### config.mk
export PLATFORM = ihp-sg13g2
export DESIGN_NAME = ras_ctrl_flat
export DESIGN_NICKNAME = d
export VERILOG_FILES = /design/src/rtl/ras_ctrl_if.sv /design/src/rtl/ras_ctrl.sv /design/src/flat_wrapper.sv
export SDC_FILE = /design/constraint.sdc
export NUM_CORES = 1
export LEC_CHECK = 0
export ABC_AREA = 1
export CORE_MARGIN = 30
export CORE_UTILIZATION = 37
export CTS_CLUSTER_DIAMETER = 200
export DETAILED_ROUTE_END_ITERATION = 8
export DONT_BUFFER_PORTS = 1
export SYNTH_ARGS = -nofsm -noshare
export SYNTH_HDL_FRONTEND = slang
export SYNTH_SLANG_ARGS = --single-unit
export TNS_END_PERCENT = 5
### constraint.sdc
create_clock -name clk -period 2.1 [get_ports clk]
set_input_delay 0.315 -clock clk [delete_from_list [all_inputs] [get_ports clk]]
set_output_delay 0.315 -clock clk [all_outputs]
set_load 0.05 [all_outputs]
### src/rtl/ras_ctrl_if.sv
// Front-end handshake between the branch-prediction unit and the
// return-address-stack controller. The master side issues push/pop
// requests; the slave side (ras_ctrl) reports stack status.
interface ras_ctrl_if #(
  parameter int DEPTH = 1024,
  parameter int WIDTH = 36
);
  localparam int CW = $clog2(DEPTH + 3);

  logic             push_i;
  logic             pop_i;
  logic [WIDTH-1:0] push_addr_i;
  logic             ready_o;
  logic [WIDTH-1:0] tos_o;
  logic             tos_valid_o;
  logic [CW-1:0]    count_o;
  logic             full_o;
  logic             overflow_o;
  logic             underflow_o;

  modport master (
    output push_i, pop_i, push_addr_i,
    input  ready_o, tos_o, tos_valid_o, count_o, full_o, overflow_o, underflow_o
  );

  modport slave (
    input  push_i, pop_i, push_addr_i,
    output ready_o, tos_o, tos_valid_o, count_o, full_o, overflow_o, underflow_o
  );
endinterface

### src/rtl/ras_ctrl.sv
// Return-address-stack controller. The top two entries live in registers
// (TOS/NOS); deeper entries spill to an external dual-port BRAM used as a
// circular buffer addressed by wp. Overflow overwrites the oldest entry.
module ras_ctrl #(
  parameter  int DEPTH = 1024,
  parameter  int WIDTH = 36,
  localparam int ADDR  = $clog2(DEPTH),
  localparam int CW    = $clog2(DEPTH + 3)
) (
  input  logic             clk,
  input  logic             rst_n,
  ras_ctrl_if.slave        fe,
  output logic             mem_wea_o,
  output logic [ADDR-1:0]  mem_waddra_o,
  output logic [WIDTH-1:0] mem_wia_o,
  output logic             mem_reb_o,
  output logic [ADDR-1:0]  mem_raddrb_o,
  input  logic [WIDTH-1:0] mem_dob_i
);

  localparam logic [CW-1:0] CAP = CW'(DEPTH + 2);

  typedef enum logic {IDLE, REFILL} state_t;

  state_t           state_q, state_d;
  logic [WIDTH-1:0] tos_q, tos_d;
  logic [WIDTH-1:0] nos_q, nos_d;
  logic [CW-1:0]    count_q, count_d;
  logic [ADDR-1:0]  wp_q, wp_d;
  logic             ovf_q, ovf_d;
  logic             udf_q, udf_d;
  logic             wea, reb;

  // Next-state, stack update and BRAM strobe decode for the current request.
  // NOTE: every signal gets a default before the case so no path leaves a
  // variable unassigned, which would otherwise infer a latch.
  always_comb begin
    state_d = state_q;
    tos_d   = tos_q;
    nos_d   = nos_q;
    count_d = count_q;
    wp_d    = wp_q;
    ovf_d   = 1'b0;
    udf_d   = 1'b0;
    wea     = 1'b0;
    reb     = 1'b0;
    case (state_q)
      IDLE: begin
        if (fe.push_i && fe.pop_i) begin
          // Replace the top in place; depth is unchanged unless empty.
          tos_d = fe.push_addr_i;
          if (count_q == '0) count_d = CW'(1);
        end else if (fe.push_i) begin
          tos_d = fe.push_addr_i;
          if (count_q != '0) nos_d = tos_q;
          if (count_q >= CW'(2)) begin
            wea  = 1'b1;
            wp_d = wp_q + 1'b1;
          end
          if (count_q == CAP) ovf_d = 1'b1;
          else                count_d = count_q + 1'b1;
        end else if (fe.pop_i) begin
          if (count_q == '0) begin
            udf_d = 1'b1;
          end else if (count_q == CW'(1)) begin
            count_d = '0;
          end else begin
            tos_d   = nos_q;
            count_d = count_q - 1'b1;
            if (count_q >= CW'(3)) begin
              // NOS is refilled from the BRAM on the following cycle.
              reb     = 1'b1;
              wp_d    = wp_q - 1'b1;
              state_d = REFILL;
            end
          end
        end
      end
      REFILL: begin
        nos_d   = mem_dob_i;
        state_d = IDLE;
      end
      default: state_d = IDLE;
    endcase
  end

  // State register with synchronous active-low reset.
  // NOTE: sequential state uses non-blocking assignments so all registers
  // update together from pre-edge values. The BRAM itself is never cleared:
  // count alone defines emptiness, so stale BRAM data is unreachable.
  always_ff @(posedge clk) begin
    if (!rst_n) begin
      state_q <= IDLE;
      tos_q   <= '0;
      nos_q   <= '0;
      count_q <= '0;
      wp_q    <= '0;
      ovf_q   <= 1'b0;
      udf_q   <= 1'b0;
    end else begin
      state_q <= state_d;
      tos_q   <= tos_d;
      nos_q   <= nos_d;
      count_q <= count_d;
      wp_q    <= wp_d;
      ovf_q   <= ovf_d;
      udf_q   <= udf_d;
    end
  end

  // BRAM strobes are suppressed while reset is held; addresses and data
  // idle at zero whenever their strobe is low.
  assign mem_wea_o    = wea & rst_n;
  assign mem_waddra_o = mem_wea_o ? wp_q : '0;
  assign mem_wia_o    = mem_wea_o ? nos_q : '0;
  assign mem_reb_o    = reb & rst_n;
  assign mem_raddrb_o = mem_reb_o ? wp_q - 1'b1 : '0;

  assign fe.ready_o     = (state_q == IDLE);
  assign fe.tos_o       = tos_q;
  assign fe.tos_valid_o = (count_q != '0);
  assign fe.count_o     = count_q;
  assign fe.full_o      = (count_q == CAP);
  assign fe.overflow_o  = ovf_q;
  assign fe.underflow_o = udf_q;

endmodule
### src/flat_wrapper.sv
// flat-port wrapper written by rule: the top's interface ports become plain ports
module ras_ctrl_flat 
#(
  parameter  int DEPTH = 1024,
  parameter  int WIDTH = 36,
  localparam int ADDR  = $clog2(DEPTH),
  localparam int CW    = $clog2(DEPTH + 3)
)
  (clk, rst_n, mem_wea_o, mem_waddra_o, mem_wia_o, mem_reb_o, mem_raddrb_o, mem_dob_i, fe_push_i, fe_pop_i, fe_push_addr_i, fe_ready_o, fe_tos_o, fe_tos_valid_o, fe_count_o, fe_full_o, fe_overflow_o, fe_underflow_o);
  ras_ctrl_if #(.DEPTH(DEPTH), .WIDTH(WIDTH)) fe_i ();
  input  logic clk;
  input  logic rst_n;
  output logic mem_wea_o;
  output logic [ADDR-1:0] mem_waddra_o;
  output logic [WIDTH-1:0] mem_wia_o;
  output logic mem_reb_o;
  output logic [ADDR-1:0] mem_raddrb_o;
  input  logic [WIDTH-1:0] mem_dob_i;
  input wire logic [$bits(fe_i.push_i)-1:0] fe_push_i;
  input wire logic [$bits(fe_i.pop_i)-1:0] fe_pop_i;
  input wire logic [$bits(fe_i.push_addr_i)-1:0] fe_push_addr_i;
  output wire logic [$bits(fe_i.ready_o)-1:0] fe_ready_o;
  output wire logic [$bits(fe_i.tos_o)-1:0] fe_tos_o;
  output wire logic [$bits(fe_i.tos_valid_o)-1:0] fe_tos_valid_o;
  output wire logic [$bits(fe_i.count_o)-1:0] fe_count_o;
  output wire logic [$bits(fe_i.full_o)-1:0] fe_full_o;
  output wire logic [$bits(fe_i.overflow_o)-1:0] fe_overflow_o;
  output wire logic [$bits(fe_i.underflow_o)-1:0] fe_underflow_o;
  assign fe_i.push_i = fe_push_i;
  assign fe_i.pop_i = fe_pop_i;
  assign fe_i.push_addr_i = fe_push_addr_i;
  assign fe_ready_o = fe_i.ready_o;
  assign fe_tos_o = fe_i.tos_o;
  assign fe_tos_valid_o = fe_i.tos_valid_o;
  assign fe_count_o = fe_i.count_o;
  assign fe_full_o = fe_i.full_o;
  assign fe_overflow_o = fe_i.overflow_o;
  assign fe_underflow_o = fe_i.underflow_o;
  ras_ctrl #(.DEPTH(DEPTH), .WIDTH(WIDTH)) u_core (.clk(clk), .rst_n(rst_n), .fe(fe_i), .mem_wea_o(mem_wea_o), .mem_waddra_o(mem_waddra_o), .mem_wia_o(mem_wia_o), .mem_reb_o(mem_reb_o), .mem_raddrb_o(mem_raddrb_o), .mem_dob_i(mem_dob_i));
endmodule
### ihp-sg13g2_excerpts/config.mk
# From ihp-sg13g2/config.mk (excerpt)
# A value set with ?= is a default, which the design's own settings replace.
export DONT_USE_CELLS += \
sg13g2_lgcp_1 \
sg13g2_sighold \
sg13g2_slgcp_1 \
sg13g2_dfrbp_2
export IO_PLACER_V ?= Metal2
export IO_PLACER_H ?= Metal3
export CORE_MARGIN ?= 17.5
export PLACE_DENSITY ?= 0.65
export MIN_ROUTING_LAYER    ?= Metal2
export MAX_ROUTING_LAYER    ?= Metal5
### ihp-sg13g2_excerpts/tech.lef
# From ihp-sg13g2/lef/sg13g2_tech.lef (excerpt)
LAYER Metal1
  TYPE ROUTING ;
  DIRECTION HORIZONTAL ;
  PITCH 0.42 ;
  WIDTH 0.16 ;
END Metal1
LAYER Metal2
  TYPE ROUTING ;
  DIRECTION VERTICAL ;
  PITCH 0.48 ;
  WIDTH 0.20 ;
END Metal2
LAYER Metal3
  TYPE ROUTING ;
  DIRECTION HORIZONTAL ;
  PITCH 0.42 ;
  WIDTH 0.20 ;
END Metal3
LAYER Metal4
  TYPE ROUTING ;
  DIRECTION VERTICAL ;
  PITCH 0.48 ;
  WIDTH 0.20 ;
END Metal4
LAYER Metal5
  TYPE ROUTING ;
  DIRECTION HORIZONTAL ;
  PITCH 0.42 ;
  WIDTH 0.20 ;
END Metal5
# From ihp-sg13g2/lef/sg13g2_stdcell.lef (excerpt)
SITE CoreSite
  CLASS CORE ;
  SIZE 0.48 BY 3.78 ;
END CoreSite
### ihp-sg13g2_excerpts/setRC.tcl
# From ihp-sg13g2/setRC.tcl (excerpt)
# Resistance in kohm and capacitance in pF, per um of wire. Final timing uses extracted values instead.
set_layer_rc -layer Metal2 -resistance 2.53519E-03 -capacitance 1.69121E-04
set_layer_rc -layer Metal3 -resistance 1.54329E-03 -capacitance 1.82832E-04
set_layer_rc -layer Metal4 -resistance 6.31424E-04 -capacitance 1.66454E-04
set_layer_rc -layer Metal5 -resistance 6.84051E-04 -capacitance 8.57431E-05
set_wire_rc -signal -resistance 2.07259E-03 -capacitance 1.73072E-04
set_wire_rc -clock -resistance 2.48603E-03 -capacitance 1.44812E-04
### ihp-sg13g2_excerpts/cells.lib
/* Excerpt of the cell library that the flow read, with its values unchanged. It holds, for a
   selection of cell families, the type with the most total area after synthesis of the first run.
   It also covers part of the worst setup path after layout of the first run. Some of that path's
   arcs have their delay table, in full. The other tables are samples, cut to their first index
   points. Other cells, attributes and tables are omitted. */
/* ihp-sg13g2/lib/sg13g2_stdcell_typ_1p20V_25C.lib */
library (sg13g2_stdcell_typ_1p20V_25C) {
  delay_model : table_lookup;
  capacitive_load_unit (1,pf);
  leakage_power_unit : "1pW";
  time_unit : "1ns";
  voltage_unit : "1V";
  input_threshold_pct_fall : 50;
  input_threshold_pct_rise : 50;
  nom_temperature : 25;
  nom_voltage : 1.2;
  output_threshold_pct_fall : 50;
  output_threshold_pct_rise : 50;
  slew_lower_threshold_pct_fall : 20;
  slew_lower_threshold_pct_rise : 20;
  slew_upper_threshold_pct_fall : 80;
  slew_upper_threshold_pct_rise : 80;
  operating_conditions (sg13g2_stdcell_typ_1p20V_25C) {
    process : 1;
    temperature : 25;
    voltage : 1.2;
  }
  lu_table_template (TIMING_DELAY_7x7ds1) {
    variable_1 : input_net_transition;
    variable_2 : total_output_net_capacitance;
  }
  power_lut_template (passive_POWER_7x1ds1) {
    variable_1 : input_transition_time;
  }
  cell (sg13g2_a21oi_1) {
    area : 9.072;
    cell_leakage_power : 114.477;
    pin (Y) {
      direction : "output";
      function : "!((A1*A2)+B1)";
    }
    pin (A1) {
      direction : "input";
      capacitance : 0.00301392;
      rise_capacitance : 0.00298592;
      fall_capacitance : 0.00304192;
    }
    pin (A2) {
      direction : "input";
      capacitance : 0.00304949;
      rise_capacitance : 0.00309582;
      fall_capacitance : 0.00300316;
    }
    pin (B1) {
      direction : "input";
      capacitance : 0.00287829;
      rise_capacitance : 0.0029488;
      fall_capacitance : 0.00280779;
    }
  }
  cell (sg13g2_buf_8) {
    area : 23.5872;
    pin (X) {
      direction : "output";
      function : "A";
      timing () {
        related_pin : "A";
        timing_sense : positive_unate;
        timing_type : combinational;
        cell_rise (TIMING_DELAY_7x7ds1) {
          index_1 ("0.0186, 0.0966, 0.174, 0.3294, 0.6408, 1.263, 2.5074");
          index_2 ("0.001, 0.1872, 0.312, 0.5184, 0.864, 1.44, 2.4");
          values ( \
            "0.0558704, 0.128711, 0.172578, 0.244419, 0.365035, 0.565099, 0.898737", \
            "0.0936785, 0.167695, 0.211413, 0.283443, 0.403843, 0.604508, 0.938082", \
            "0.118276, 0.194256, 0.23788, 0.309986, 0.430223, 0.630608, 0.964049", \
            "0.153844, 0.234287, 0.277558, 0.348997, 0.468887, 0.668695, 1.00243", \
            "0.202884, 0.292883, 0.335451, 0.406911, 0.526009, 0.725633, 1.05896", \
            "0.269509, 0.377137, 0.419155, 0.489546, 0.608051, 0.806617, 1.13888", \
            "0.359444, 0.487487, 0.536873, 0.606497, 0.725066, 0.923544, 1.25452" \
          );
        }
      }
    }
    pin (A) {
      direction : "input";
      capacitance : 0.00856578;
      rise_capacitance : 0.00870885;
      fall_capacitance : 0.00842272;
    }
  }
  cell (sg13g2_dfrbpq_1) {
    area : 48.9888;
    cell_leakage_power : 510.516;
    pin (Q) {
      direction : "output";
      function : "IQ";
      timing () {
        related_pin : "CLK";
        timing_sense : non_unate;
        timing_type : rising_edge;
        cell_fall (TIMING_DELAY_7x7ds1) {
          index_1 ("0.0186, 0.0966, 0.174, 0.3294, 0.6408, 1.263, 2.5074");
          index_2 ("0.001, 0.0234, 0.039, 0.0648, 0.108, 0.18, 0.3");
          values ( \
            "0.154285, 0.209118, 0.243731, 0.300859, 0.396453, 0.555453, 0.820278", \
            "0.191894, 0.246853, 0.281603, 0.338701, 0.434144, 0.593605, 0.857955", \
            "0.217177, 0.272107, 0.306819, 0.363899, 0.459339, 0.618299, 0.883161", \
            "0.253708, 0.308658, 0.343414, 0.400468, 0.495945, 0.654813, 0.919667", \
            "0.304544, 0.359502, 0.394272, 0.451322, 0.546755, 0.705678, 0.97054", \
            "0.373717, 0.428682, 0.463415, 0.520528, 0.615938, 0.774976, 1.03977", \
            "0.460282, 0.51517, 0.549932, 0.607023, 0.702482, 0.861511, 1.12629" \
          );
        }
      }
    }
    pin (CLK) {
      direction : "input";
      capacitance : 0.00276968;
      rise_capacitance : 0.00296935;
      fall_capacitance : 0.00253673;
      internal_power () {
        rise_power (passive_POWER_7x1ds1) {
          index_1 ("0.0186, 0.0966");
          values ( \
            "0.0110468, 0.0106605" \
          );
        }
      }
    }
    pin (D) {
      direction : "input";
      capacitance : 0.00141962;
      rise_capacitance : 0.00140953;
      fall_capacitance : 0.00142972;
    }
    pin (RESET_B) {
      direction : "input";
      capacitance : 0.00508666;
      rise_capacitance : 0.00509659;
      fall_capacitance : 0.00507838;
    }
    ff (IQ,IQN) {
      clear : "RESET_B'";
      clocked_on : "CLK";
      next_state : "D";
    }
  }
  cell (sg13g2_inv_1) {
    area : 5.4432;
    cell_leakage_power : 63.0032;
    pin (Y) {
      direction : "output";
      function : "!(A)";
    }
    pin (A) {
      direction : "input";
      capacitance : 0.00286745;
      rise_capacitance : 0.0029192;
      fall_capacitance : 0.00281571;
    }
  }
  cell (sg13g2_nor2_1) {
    area : 7.2576;
    cell_leakage_power : 82.9235;
    pin (Y) {
      direction : "output";
      function : "!(A+B)";
    }
    pin (A) {
      direction : "input";
      capacitance : 0.00304068;
      rise_capacitance : 0.00301218;
      fall_capacitance : 0.00306918;
    }
    pin (B) {
      direction : "input";
      capacitance : 0.00291906;
      rise_capacitance : 0.00299277;
      fall_capacitance : 0.00284534;
    }
  }
  cell (sg13g2_nor3_2) {
    area : 16.3296;
    pin (Y) {
      direction : "output";
      function : "!(A+B+C)";
      timing () {
        related_pin : "C";
        timing_sense : negative_unate;
        timing_type : combinational;
        cell_rise (TIMING_DELAY_7x7ds1) {
          index_1 ("0.0186, 0.0966, 0.174, 0.3294, 0.6408, 1.263, 2.5074");
          index_2 ("0.001, 0.0468, 0.078, 0.1296, 0.216, 0.36, 0.6");
          values ( \
            "0.0462979, 0.253526, 0.390759, 0.617562, 0.997037, 1.62928, 2.68308", \
            "0.0695274, 0.282839, 0.420789, 0.648393, 1.02916, 1.66096, 2.71514", \
            "0.0837911, 0.313448, 0.451341, 0.678827, 1.05892, 1.69223, 2.74592", \
            "0.103388, 0.372808, 0.514885, 0.74282, 1.1224, 1.75539, 2.80949", \
            "0.131708, 0.469908, 0.631673, 0.872589, 1.25616, 1.88833, 2.94145", \
            "0.171893, 0.606864, 0.806901, 1.08925, 1.50625, 2.1514, 3.20189", \
            "0.229713, 0.794729, 1.05377, 1.40776, 1.91268, 2.63493, 3.73142" \
          );
        }
      }
    }
    pin (A) {
      direction : "input";
      capacitance : 0.00575969;
      rise_capacitance : 0.00569391;
      fall_capacitance : 0.00582547;
    }
    pin (B) {
      direction : "input";
      capacitance : 0.0057518;
      rise_capacitance : 0.00575015;
      fall_capacitance : 0.00575344;
    }
    pin (C) {
      direction : "input";
      capacitance : 0.00557185;
      rise_capacitance : 0.00574315;
      fall_capacitance : 0.00540054;
    }
  }
  cell (sg13g2_o21ai_1) {
    area : 9.072;
    cell_leakage_power : 126.64;
    pin (Y) {
      direction : "output";
      function : "!((A1+A2)*B1)";
    }
    pin (A1) {
      direction : "input";
      capacitance : 0.00337155;
      rise_capacitance : 0.00346418;
      fall_capacitance : 0.00327892;
    }
    pin (A2) {
      direction : "input";
      capacitance : 0.0033406;
      rise_capacitance : 0.00352754;
      fall_capacitance : 0.00315366;
    }
    pin (B1) {
      direction : "input";
      capacitance : 0.00320963;
      rise_capacitance : 0.00329962;
      fall_capacitance : 0.00311964;
    }
  }
}
Word-level counts from Yosys, hierarchy flattened
Cells that the tools add are included.

Bits in registers: 96. Input port bits: 76. Output and inout port bits: 110. Logic and storage cells: 83.

Add/subtract/negate cells: 4. $lt $le $gt $ge: 2. Equality and inequality tests: 12. Multiplexer cells: 39. Bitwise logic cells: 7. Reductions and logical operators: 12.

Operator list (count): $mux W36 (9); $mux W10 (8); $mux W11 (7); $pmux W36 S2 (1); $ge A11 B2 Y1 const B (2); $mux W1 (13); $add A11 B1 Y11 const B (1); $eq A11 B1 Y1 const B (1); $eq A11 B11 Y1 const B (1); $logic_not A11 Y1 (1); $reduce_bool A11 Y1 (1); $sub A11 B1 Y11 const B (1); $add A10 B1 Y10 const B (1); $ne A2 B2 Y1 const B (5); $sub A10 B1 Y10 const B (1); $ne A3 B2 Y1 const B (3); $reduce_and A7 Y1 (1); $not A1 Y1 (5); $reduce_and A5 Y1 (1); $reduce_or A5 Y1 (1); $ne A2 B1 Y1 const B (2); $reduce_and A4 Y1 (1); $reduce_bool A2 Y1 (2); $reduce_or A4 Y1 (1); other kinds (5) (6).

Logic depth before layout (Yosys ltp)
Gate-level depths: netlist of the first run.

Depth after elaboration: 10. Depth in mapped cells: 15. Depth with buffers taken out: 13.

Least setup slack after synthesis of the first run
Ideal clock, no wire load.

Kind: reg2out. Start: reg u_core.state_q. End: out mem_raddrb_o[6]. Arrival: 1.417 ns. Data required time: 1.785 ns. Slack: 0.368 ns. Cell stages (with the launch flop): 9. Buffers on the path: 2. Path through: dfrbpq_1 > buf_1 > inv_1 > nand3_1 > nor2_1 > nand3_1 > buf_1 > inv_1 > and2_1.

Word-level cells in the longest chain between the ends: 3.

Ends and longest elaborated chain: start, declared (RTL line ras_ctrl.sv:25) `state_t state_q, state_d;`; start signal, assigned (RTL line ras_ctrl.sv:101) `state_q <= state_d;`; $mux W1 (RTL line ras_ctrl.sv:47) `case (state_q)`; $and A1 B1 Y1 (RTL line ras_ctrl.sv:116) `assign mem_reb_o = reb & rst_n;`; named net mem_reb_o (RTL line flat_wrapper.sv:16) `output logic mem_reb_o;`; $mux W10 (RTL line ras_ctrl.sv:117) `assign mem_raddrb_o = mem_reb_o ? wp_q - 1'b1 : '0;`; end, declared (RTL line flat_wrapper.sv:17) `output logic [ADDR-1:0] mem_raddrb_o;`.

The timed path passes the listed nets, and every way through them passes these cells.

Worst setup path after layout of the first run
Start: reg u_core.wp_q[1]. End: out mem_raddrb_o[9].

Word-level cells in the longest chain between the ends: 2.

Ends and longest elaborated chain: start, declared (RTL line ras_ctrl.sv:29) `logic [ADDR-1:0] wp_q, wp_d;`; start signal, assigned (RTL line ras_ctrl.sv:105) `wp_q <= wp_d;`; $sub A10 B1 Y10 (RTL line ras_ctrl.sv:117); $mux W10 (RTL line ras_ctrl.sv:117).

No other way between the ends.

Cells and area after synthesis of the first run, for the excerpt's cell types
Cells by type: dfrbpq_1 (count 96, area of all instances 4702.9 sq um); a21oi_1 (count 140, area of all instances 1270.1 sq um); o21ai_1 (count 120, area of all instances 1088.6 sq um); nor2_1 (count 117, area of all instances 849.1 sq um); inv_1 (count 67, area of all instances 364.7 sq um); nor3_2 (count 4, area of all instances 65.3 sq um); buf_8 (count 1, area of all instances 23.6 sq um); other types (24) (count 208, area of all instances 2013.9 sq um); all cells (count 753, area of all instances 10378.3 sq um).

Worst setup path after layout of the first run, arc by arc
With extracted wires. A load is pins plus wire; the timer also models wire resistance, so a delay can differ from the table's value at that load.

Kind: reg2out. Clock arrival at the launching flip-flop: 0.2955 ns.

Arcs: dfrbpq_1 (arc CLK->Q, transitions rise->fall, input wire delay 0.0000 ns, input transition 0.0299 ns, load 0.0273 pF, cell delay 0.2230 ns); nor3_2 (arc B->Y, transitions fall->rise, input wire delay 0.0004 ns, input transition 0.0894 ns, load 0.0143 pF, cell delay 0.1477 ns); nand3_1 (arc A->Y, transitions rise->fall, input wire delay 0.0001 ns, input transition 0.1276 ns, load 0.0222 pF, cell delay 0.2226 ns); nor3_2 (arc C->Y, transitions fall->rise, input wire delay 0.0003 ns, input transition 0.2115 ns, load 0.0143 pF, cell delay 0.1578 ns); nand3_1 (arc A->Y, transitions rise->fall, input wire delay 0.0001 ns, input transition 0.1437 ns, load 0.0208 pF, cell delay 0.2195 ns); xnor2_1 (arc B->Y, transitions fall->fall, input wire delay 0.0002 ns, input transition 0.2031 ns, load 0.0036 pF, cell delay 0.1415 ns); nor2_1 (arc B->Y, transitions fall->rise, input wire delay 0.0000 ns, input transition 0.0522 ns, load 0.0108 pF, cell delay 0.1054 ns); buf_8 (arc A->X, transitions rise->rise, input wire delay 0.0001 ns, input transition 0.1119 ns, load 0.0537 pF, cell delay 0.1191 ns).

Arrival: 1.6346 ns. Data required time: 1.7850 ns. Slack: 0.1504 ns.

==> results of run 1 <==
[sequential cells by signal, summed over array words and instances, names as in the netlist]
name and cells:
u_core.nos_q 36, u_core.fe.overflow_o 1, u_core.fe.underflow_o 1, u_core.fe.count_o 11, u_core.wp_q 10, u_core.state_q 1
u_core.fe.tos_o 36
[power by group]
part / internal, W / switching (W)
Sequential: 0.00316 / 0.000599
Clock: 0.00114 / 0.000548
Combinational: 0.000766 / 0.00138
[layout by cell type, fill, tap and decap left out, drive strengths merged]
master / instances
a22oi: 2
dfrbpq: 96
xor2: 1
nand3: 14
nor3: 11
nor2b: 14
a21o: 1
xnor2: 14
buf: 141
and2: 3
tiehi: 96
o21ai: 120
nand2b: 34
and3: 3
a21oi: 141
nand2: 49
nand4: 1
nor2: 121
inv: 70
nand3b: 1
[cell families after synthesis]
family          after synthesis  share of synthesized area
simple gates                251                      0.198
flops                        96                      0.453
other cells                   1                   0.000699
xor+xnor                     15                     0.0210
compound gates              264                      0.232
buf+inv                     126                     0.0953
[through the flow]
stage,power [W],worst slack [ns],instances,cell area (um^2),util
2_1_floorplan,0.00537,0.368,848,11100,-
3_3_place_gp,0.00592,0.213,916,12300,0.443
3_5_place_dp,0.00595,0.133,916,12300,0.443
4_1_cts,0.00767,0.0679,933,13100,0.470
5_1_grt,0.00802,0.0171,933,13100,0.470
6_report,0.00760,0.150,933,13100,0.470
[layout make-up]
type                            instances  area share
Clock buffer                           17      0.0573
Sequential cell                        96       0.360
Inverter                               70      0.0304
Tie cell                               96      0.0533
Timing Repair Buffer                  124       0.141
Multi-Input combinational cell        530       0.358
[layer usage]
layer,vias to the layer above,part of all wire,track usage
Metal5,-,0.00030,0
Metal4,2,0.025,0.000848
Metal3,86,0.45,0.111
Metal2,2325,0.53,0.166
Metal1,2809,-,-
[worst register-to-register path: cells and delay by family (launching register included)]
| kind | cells | stage delay, ns |
|---|---|---|
| compound gates | 2 | 0.17 |
| buf+inv | 3 | 0.27 |
| flops | 1 | 0.18 |
| simple gates | 7 | 0.93 |
[how the worst max path moves through the flow]
stage,cells after the start,endpoint,start
after global routing,7,mem_raddrb_o[9],u_core.wp_q[1]
after global placement,9,mem_wia_o[10],fe_push_i
after floorplan,8,mem_raddrb_o[6],u_core.state_q
after CTS,9,mem_wia_o[8],u_core.fe.count_o[5]
after detailed placement,9,mem_wia_o[8],fe_push_i
final,7,mem_raddrb_o[9],u_core.wp_q[1]
==> report_table.html, run 1 <==
<table>
<tr><th>Metric</th><th>Value</th></tr>
<tr><th colspan="2">Global route</th></tr>
<tr><td>Vias in the first global route</td><td>5146</td></tr>
<tr><td>Largest net degree at the start of global routing</td><td>99</td></tr>
<tr><td>Final global-route overflow total</td><td>0</td></tr>
<tr><td>Antenna violations before repair</td><td>0</td></tr>
<tr><td>Wire length of the first global-routing pass</td><td>38600 um</td></tr>
<tr><td>Total global routing track utilization</td><td>0.0679</td></tr>
<tr><th colspan="2">STA</th></tr>
<tr><td>Worst Tran Pin Value</td><td>0.429 ns</td></tr>
<tr><td>Maximum frequency from static timing analysis</td><td>513 MHz</td></tr>
<tr><td>Relative max-transition margin</td><td>0.829</td></tr>
<tr><td>Final Setup Violations</td><td>0</td></tr>
<tr><td>Number of max-fanout violations in the final report</td><td>1</td></tr>
<tr><td>Worst hold margin</td><td>0.121 ns</td></tr>
<tr><td>Total count of max-transition violations in the final report</td><td>0</td></tr>
<tr><td>Hold Violations, Final</td><td>0</td></tr>
<tr><td>Final critical-path share of the clock period</td><td>0.928</td></tr>
<tr><td>Final critical delay including setup and external delays</td><td>1.95 ns</td></tr>
<tr><td>Setup TNS</td><td>0 ns</td></tr>
<tr><td>Unrepaired setup endpoints after global routing</td><td>false</td></tr>
<tr><td>Clock Skews</td><td>0.00439 ns</td></tr>
<tr><th colspan="2">Setup path</th></tr>
<tr><td>Worst-case reg-to-reg path depth</td><td>12</td></tr>
<tr><td>Signal arrival time at the worst endpoint</td><td>1.63 ns</td></tr>
<tr><td>Startpoint Class</td><td>flop</td></tr>
<tr><td>Capture point of the worst reg-to-reg path</td><td>u_core.fe.count_o[6]</td></tr>
<tr><td>Master of the slowest instance on the critical path</td><td>sg13g2_dfrbpq_1</td></tr>
<tr><td>Family of cells with the greatest summed delay on the critical path</td><td>simple AND/OR/NAND/NOR gates</td></tr>
<tr><td>CP Class</td><td>flop to output port</td></tr>
<tr><td>Critical Path Sink Type</td><td>output port</td></tr>
<tr><td>Cell-by-cell trace of the critical path</td><td>nor3_2 &gt; nand3_1 &gt; nor3_2 &gt; nand3_1 &gt; xnor2_1 &gt; nor2_1 &gt; buf_8</td></tr>
<tr><td>Setup slack of the most critical reg-to-reg path</td><td>0.40 ns</td></tr>
<tr><td>Launch instance of the worst register-to-register path</td><td>u_core.fe.count_o[5]</td></tr>
<tr><td>CP max FO</td><td>6</td></tr>
<tr><td>Endpoint required time on the critical path</td><td>1.78 ns</td></tr>
<tr><td>Longest individual stage delay on the worst path</td><td>0.22 ns</td></tr>
<tr><td>Worst Path Buf+Inv</td><td>1</td></tr>
<tr><th colspan="2">Detailed routing</th></tr>
<tr><td>Total wire length</td><td>26500 um</td></tr>
<tr><td>Metal3 wire length</td><td>11800 um</td></tr>
<tr><td>Vias after detailed routing</td><td>5222</td></tr>
<tr><td>Iter 0 DRT Violations</td><td>211</td></tr>
<tr><td>Metal2 routed wirelength after detailed routing</td><td>14000 um</td></tr>
<tr><td>Vias per cell</td><td>5.60</td></tr>
<tr><td>Number of nets with antenna violations after detailed routing</td><td>0</td></tr>
<tr><td>Post-detailed-route DRC marker count</td><td>0</td></tr>
<tr><td>Drt pass-1 iters</td><td>4</td></tr>
<tr><td>Average wire per standard cell</td><td>28.4 um</td></tr>
<tr><td>WL Metal4</td><td>659 um</td></tr>
<tr><th colspan="2">Status</th></tr>
<tr><td>Failing checks</td><td>max-fanout violations</td></tr>
<tr><td>Result of the run</td><td>finished, violations left</td></tr>
<tr><th colspan="2">Floorplan</th></tr>
<tr><td>Core box area</td><td>0.0278 mm^2</td></tr>
<tr><td>Die Footprint</td><td>0.0517 mm^2</td></tr>
<tr><td>Tapcells</td><td>0</td></tr>
<tr><td>Top-level port count</td><td>186</td></tr>
<tr><td>Initial Util</td><td>0.374</td></tr>
<tr><td>Die X</td><td>227 um</td></tr>
<tr><td>Chip height</td><td>227 um</td></tr>
<tr><td>FP Rows</td><td>44</td></tr>
<tr><th colspan="2">Power</th></tr>
<tr><td>IR drop worst, VDD</td><td>0.00954 V</td></tr>
<tr><td>Pwr per Cell Area</td><td>581 mW/mm^2</td></tr>
<tr><td>LEAKAGE</td><td>992 nW</td></tr>
<tr><th colspan="2">Clocking</th></tr>
<tr><td>TritonCTS clock tree</td><td>done</td></tr>
<tr><td>Sink Count</td><td>96</td></tr>
<tr><td>CTS max path bufs</td><td>2</td></tr>
<tr><td>Total CTS buffers</td><td>17</td></tr>
<tr><td>CTS root buffer</td><td>sg13g2_buf_8</td></tr>
<tr><td>CTS H-tree depth</td><td>4</td></tr>
<tr><td>Clk Latency, worst-skew pair</td><td>0.30 ns</td></tr>
<tr><td>Post-CTS Repair Setup Buffers</td><td>0</td></tr>
<tr><td>Number of hold buffers added after cts</td><td>0</td></tr>
<tr><td>Number of gates resized after CTS</td><td>0</td></tr>
<tr><td>Clk slew on worst S/H paths</td><td>0.03 ns</td></tr>
<tr><th colspan="2">Placed design</th></tr>
<tr><td>Routability-driven placement congestion ratio</td><td>0.563</td></tr>
<tr><td>Final HPWL from detailed placement</td><td>21400 um</td></tr>
<tr><td>Quantity of I/O buffers inserted on ports</td><td>0</td></tr>
<tr><th colspan="2">Synth</th></tr>
<tr><td>#FFs+latches synth</td><td>96</td></tr>
<tr><td>Number of cells produced by synthesis</td><td>753</td></tr>
<tr><td>Dominant register cell in the synthesized netlist</td><td>sg13g2_dfrbpq_1</td></tr>
<tr><td>Warnings, synthesis</td><td>1</td></tr>
<tr><td>Avg Cell Area, Syn</td><td>13.8 um^2</td></tr>
<tr><td>Fraction of the yosys area taken by sequential cells</td><td>0.453</td></tr>
<tr><td>Post-synth top area share</td><td>0.453</td></tr>
<tr><td>Count of distinct cell types in the synthesized netlist</td><td>31</td></tr>
<tr><td>Biggest area contributors in the synthesized netlist</td><td>sg13g2_dfrbpq_1, sg13g2_a21oi_1, sg13g2_o21ai_1</td></tr>
<tr><td>Combined area of all synthesized cells</td><td>0.0104 mm^2</td></tr>
<tr><td>Cell with the most instances after synthesis</td><td>sg13g2_a21oi_1</td></tr>
<tr><td>Top cells by instance count after synthesis</td><td>sg13g2_a21oi_1, sg13g2_o21ai_1, sg13g2_nor2_1</td></tr>
<tr><td>Cell taking the most area after synthesis</td><td>sg13g2_dfrbpq_1</td></tr>
<tr><th colspan="2">Hold path</th></tr>
<tr><td>Worst hold start</td><td>fe_push_i</td></tr>
<tr><td>Instance count along the most critical hold path</td><td>1</td></tr>
<tr><td>Path class of the lowest-slack min-delay path</td><td>primary input to flop</td></tr>
<tr><td>Worst Hold End</td><td>u_core.fe.underflow_o</td></tr>
<tr><th colspan="2">Finish</th></tr>
<tr><td>Share of layout cells above drive strength 1</td><td>0.105</td></tr>
<tr><td>Number of inserted filler cells in the final layout</td><td>1727</td></tr>
<tr><td>Seq. cell area</td><td>0.00470 mm^2</td></tr>
<tr><td>Total inserted antenna cells</td><td>0</td></tr>
<tr><td>Final Net Count</td><td>1011</td></tr>
<tr><td>Footprint of the multi-input gates</td><td>0.00468 mm^2</td></tr>
<tr><td>Area grow syn2layout</td><td>25.9%</td></tr>
<tr><th colspan="2">Flow run</th></tr>
<tr><td># Max-Cap Violations</td><td>0</td></tr>
</table>
No activity file was read; power rests on OpenSTA's default activity.
==> run 2: changes to the inputs <==
- BUFFER_PORTS_ARGS: not set -> -buffer_cell sg13g2_buf_2
- DONT_BUFFER_PORTS: 1 -> not set
- SETUP_SLACK_MARGIN: not set -> 0.4
- SLEW_MARGIN: not set -> 40
==> report_table.html, run 2 (synthesis results as in run 1) <==
<table>
<tr><th>Metric</th><th>Value</th></tr>
<tr><th colspan="2">Status</th></tr>
<tr><td>Result of the run</td><td>finished, violations left</td></tr>
<tr><td>Failing checks</td><td>max-fanout violations</td></tr>
<tr><th colspan="2">Finish</th></tr>
<tr><td>Leading cell type in the layout, fill and taps excluded</td><td>sg13g2_buf_2</td></tr>
<tr><td>Final Net Count</td><td>1180 (+17%)</td></tr>
<tr><td>Area grow syn2layout</td><td>34.2%</td></tr>
<tr><td>Number of inserted filler cells in the final layout</td><td>1716 (-0.64%)</td></tr>
<tr><td>Footprint of the multi-input gates</td><td>0.00473 mm^2 (+0.93%)</td></tr>
<tr><td>Share of layout cells above drive strength 1</td><td>0.240 (+0.135)</td></tr>
<tr><td>Total non-filler cell area in the finished layout</td><td>0.0139 mm^2 (+6.6%)</td></tr>
<tr><td>Seq. cell area</td><td>0.00472 mm^2 (+0.46%)</td></tr>
<tr><td>Total inserted antenna cells</td><td>0 (unchanged)</td></tr>
<tr><td>Highest-count cells in the layout ignoring fill and taps</td><td>sg13g2_buf_2, sg13g2_a21oi_1, sg13g2_o21ai_1</td></tr>
<tr><th colspan="2">Clocking</th></tr>
<tr><td>TritonCTS clock tree</td><td>done</td></tr>
<tr><td>CTS max path bufs</td><td>2 (unchanged)</td></tr>
<tr><td>Clk slew on worst S/H paths</td><td>0.03 ns (about the same)</td></tr>
<tr><td>Total CTS buffers</td><td>17 (unchanged)</td></tr>
<tr><td>Clk Latency, worst-skew pair</td><td>0.30 ns (about the same)</td></tr>
<tr><td>CTS root buffer</td><td>sg13g2_buf_8</td></tr>
<tr><td>CTS H-tree depth</td><td>4 (unchanged)</td></tr>
<tr><td>Number of hold buffers added after cts</td><td>0 (unchanged)</td></tr>
<tr><td>Sink Count</td><td>96 (unchanged)</td></tr>
<tr><th colspan="2">Floorplan</th></tr>
<tr><td>FP Rows</td><td>44 (unchanged)</td></tr>
<tr><td>Tapcells</td><td>0 (unchanged)</td></tr>
<tr><td>Initial Util</td><td>0.374 (unchanged)</td></tr>
<tr><td>Core box area</td><td>0.0278 mm^2 (unchanged)</td></tr>
<tr><td>Die X</td><td>227 um (unchanged)</td></tr>
<tr><td>Chip height</td><td>227 um (unchanged)</td></tr>
<tr><td>Die Footprint</td><td>0.0517 mm^2 (unchanged)</td></tr>
<tr><td>Top-level port count</td><td>186 (unchanged)</td></tr>
<tr><th colspan="2">STA</th></tr>
<tr><td>Final critical-path share of the clock period</td><td>0.796 (-0.132)</td></tr>
<tr><td>Setup TNS</td><td>0 ns (unchanged)</td></tr>
<tr><td>Unrepaired setup endpoints after global routing</td><td>true</td></tr>
<tr><td>Worst hold margin</td><td>0.205 ns (+0.0835 ns)</td></tr>
<tr><td>Crit path setup slack, layout</td><td>0.428 ns (+0.278 ns)</td></tr>
<tr><td>Final critical delay including setup and external delays</td><td>1.67 ns (-0.278 ns)</td></tr>
<tr><td>Final Setup Violations</td><td>0 (unchanged)</td></tr>
<tr><td>Clock Skews</td><td>0.00356 ns (-0.000833 ns)</td></tr>
<tr><td>Worst Tran Pin Value</td><td>0.318 ns (-0.111 ns)</td></tr>
<tr><td>Number of max-fanout violations in the final report</td><td>1 (unchanged)</td></tr>
<tr><td>Total count of max-transition violations in the final report</td><td>0 (unchanged)</td></tr>
<tr><td>Relative max-transition margin</td><td>0.873 (+0.0442)</td></tr>
<tr><td>Maximum frequency from static timing analysis</td><td>598 MHz (+17%)</td></tr>
<tr><td>Hold Violations, Final</td><td>0 (unchanged)</td></tr>
<tr><th colspan="2">Hold path</th></tr>
<tr><td>Worst Hold End</td><td>u_core.fe.underflow_o</td></tr>
<tr><td>Worst hold start</td><td>fe_push_i</td></tr>
<tr><td>Path class of the lowest-slack min-delay path</td><td>primary input to flop</td></tr>
<tr><td>Instance count along the most critical hold path</td><td>2 (+1)</td></tr>
<tr><th colspan="2">Setup path</th></tr>
<tr><td>Cell-by-cell trace of the critical path</td><td>nor3_2 &gt; nand3_1 &gt; nor3_2 &gt; nand3_1 &gt; xnor2_1 &gt; nor2_2 &gt; buf_8</td></tr>
<tr><td>Worst Path Buf+Inv</td><td>1 (unchanged)</td></tr>
<tr><td>CP Class</td><td>flop to output port</td></tr>
<tr><td>Launch instance of the worst register-to-register path</td><td>u_core.fe.count_o[0]</td></tr>
<tr><td>Critical Path Sink Type</td><td>output port</td></tr>
<tr><td>Setup slack of the most critical reg-to-reg path</td><td>0.50 ns (+0.10 ns)</td></tr>
<tr><td>Family of cells with the greatest summed delay on the critical path</td><td>simple AND/OR/NAND/NOR gates</td></tr>
<tr><td>Master of the slowest instance on the critical path</td><td>sg13g2_dfrbpq_2</td></tr>
<tr><td>Capture point of the worst reg-to-reg path</td><td>u_core.fe.tos_o[6]</td></tr>
<tr><td>Startpoint Class</td><td>flop</td></tr>
<tr><td>Signal arrival time at the worst endpoint</td><td>1.36 ns (-0.27 ns)</td></tr>
<tr><td>Worst-case reg-to-reg path depth</td><td>10 (-2)</td></tr>
<tr><td>Endpoint required time on the critical path</td><td>1.78 ns (about the same)</td></tr>
<tr><td>CP max FO</td><td>4 (-2)</td></tr>
<tr><td>Longest individual stage delay on the worst path</td><td>0.20 ns (-0.02 ns)</td></tr>
<tr><th colspan="2">Power</th></tr>
<tr><td>LEAKAGE</td><td>934 nW (-5.8%)</td></tr>
<tr><td>IR drop worst, VDD</td><td>0.00672 V (-30%)</td></tr>
<tr><td>Pwr per Cell Area</td><td>572 mW/mm^2 (-1.6%)</td></tr>
<tr><th colspan="2">Placed design</th></tr>
<tr><td>Quantity of I/O buffers inserted on ports</td><td>185 (+185)</td></tr>
<tr><td>Placed cell areas</td><td>0.0127 mm^2 (+3.2%)</td></tr>
<tr><td>Post-placement setup slack</td><td>0.180 ns (+0.0469 ns)</td></tr>
<tr><td>Final HPWL from detailed placement</td><td>22700 um (+5.9%)</td></tr>
<tr><td>Routability-driven placement congestion ratio</td><td>0.566 (+0.39%)</td></tr>
<tr><th colspan="2">Global route</th></tr>
<tr><td>Total global routing track utilization</td><td>0.0696 (+0.00166)</td></tr>
<tr><td>Vias in the first global route</td><td>5719 (+11%)</td></tr>
<tr><td>Final global-route overflow total</td><td>0 (unchanged)</td></tr>
<tr><td>Wire length of the first global-routing pass</td><td>40300 um (+4.5%)</td></tr>
<tr><td>Antenna violations before repair</td><td>0 (unchanged)</td></tr>
<tr><td>Largest net degree at the start of global routing</td><td>17 (-83%)</td></tr>
<tr><th colspan="2">Detailed routing</th></tr>
<tr><td>Iter 0 DRT Violations</td><td>269 (+27%)</td></tr>
<tr><td>Post-detailed-route DRC marker count</td><td>0 (unchanged)</td></tr>
<tr><td>Total wire length</td><td>27700 um (+4.4%)</td></tr>
<tr><td>Vias after detailed routing</td><td>5714 (+9.4%)</td></tr>
<tr><td>Number of nets with antenna violations after detailed routing</td><td>0 (unchanged)</td></tr>
<tr><td>Vias per cell</td><td>5.19 (-7.4%)</td></tr>
<tr><td>Drt pass-1 iters</td><td>4 (unchanged)</td></tr>
<tr><td>Average wire per standard cell</td><td>25.1 um (-12%)</td></tr>
<tr><th colspan="2">Flow run</th></tr>
<tr><td># Max-Cap Violations</td><td>0 (unchanged)</td></tr>
</table>
## run 2: layout make-up
class	instances	share of cell area
multi-input cells	530	0.339
flip-flops and latches	96	0.339
repair buffers	293	0.188
clock buffers	17	0.0538
tie cells	96	0.0500
inverters	70	0.0293
## run 2: per-stage QoR
step	std cells	power (W)	utilization
floorplan	848	0.00537	-
global placement	1052	0.00603	0.457
detailed placement	1052	0.00605	0.457
CTS	1085	0.00787	0.491
global route	1102	0.00840	0.501
finish	1102	0.00797	0.501
## run 2: worst max path at each step
stage	from	endpoint	slack [ns]	depth (start not counted)
2_1_floorplan	u_core.state_q	mem_raddrb_o[6]	0.37	8
3_3_place_gp	fe_push_i	mem_wia_o[22]	0.28	10
3_5_place_dp	fe_push_i	mem_wia_o[22]	0.18	10
4_1_cts	u_core.wp_q[2]	mem_raddrb_o[6]	0.32	8
5_1_grt	u_core.wp_q[1]	mem_raddrb_o[9]	0.30	7
6_report	u_core.wp_q[0]	mem_raddrb_o[9]	0.43	7
## run 2: timing repair
action / CTS / global route
pin swaps: 9 / 10
resized for setup: 14 / 43
endpoints found under the hold margin: 0 / 0
endpoints found under the setup margin: 63 / 117
setup buffers: 16 / 17
## run 2: power by group
group,switching [W],internal (W)
registers,0.000272,0.00318
logic,0.00186,0.000981
clock network,0.000535,0.00114
## run 2: metal layers
layer   vias up  wire (um)  track usage
Metal4        0        765      0.00288
Metal2     2456      14700        0.169
Metal5        -          0            0
Metal1     3156          -            -
Metal3      102      12200        0.113
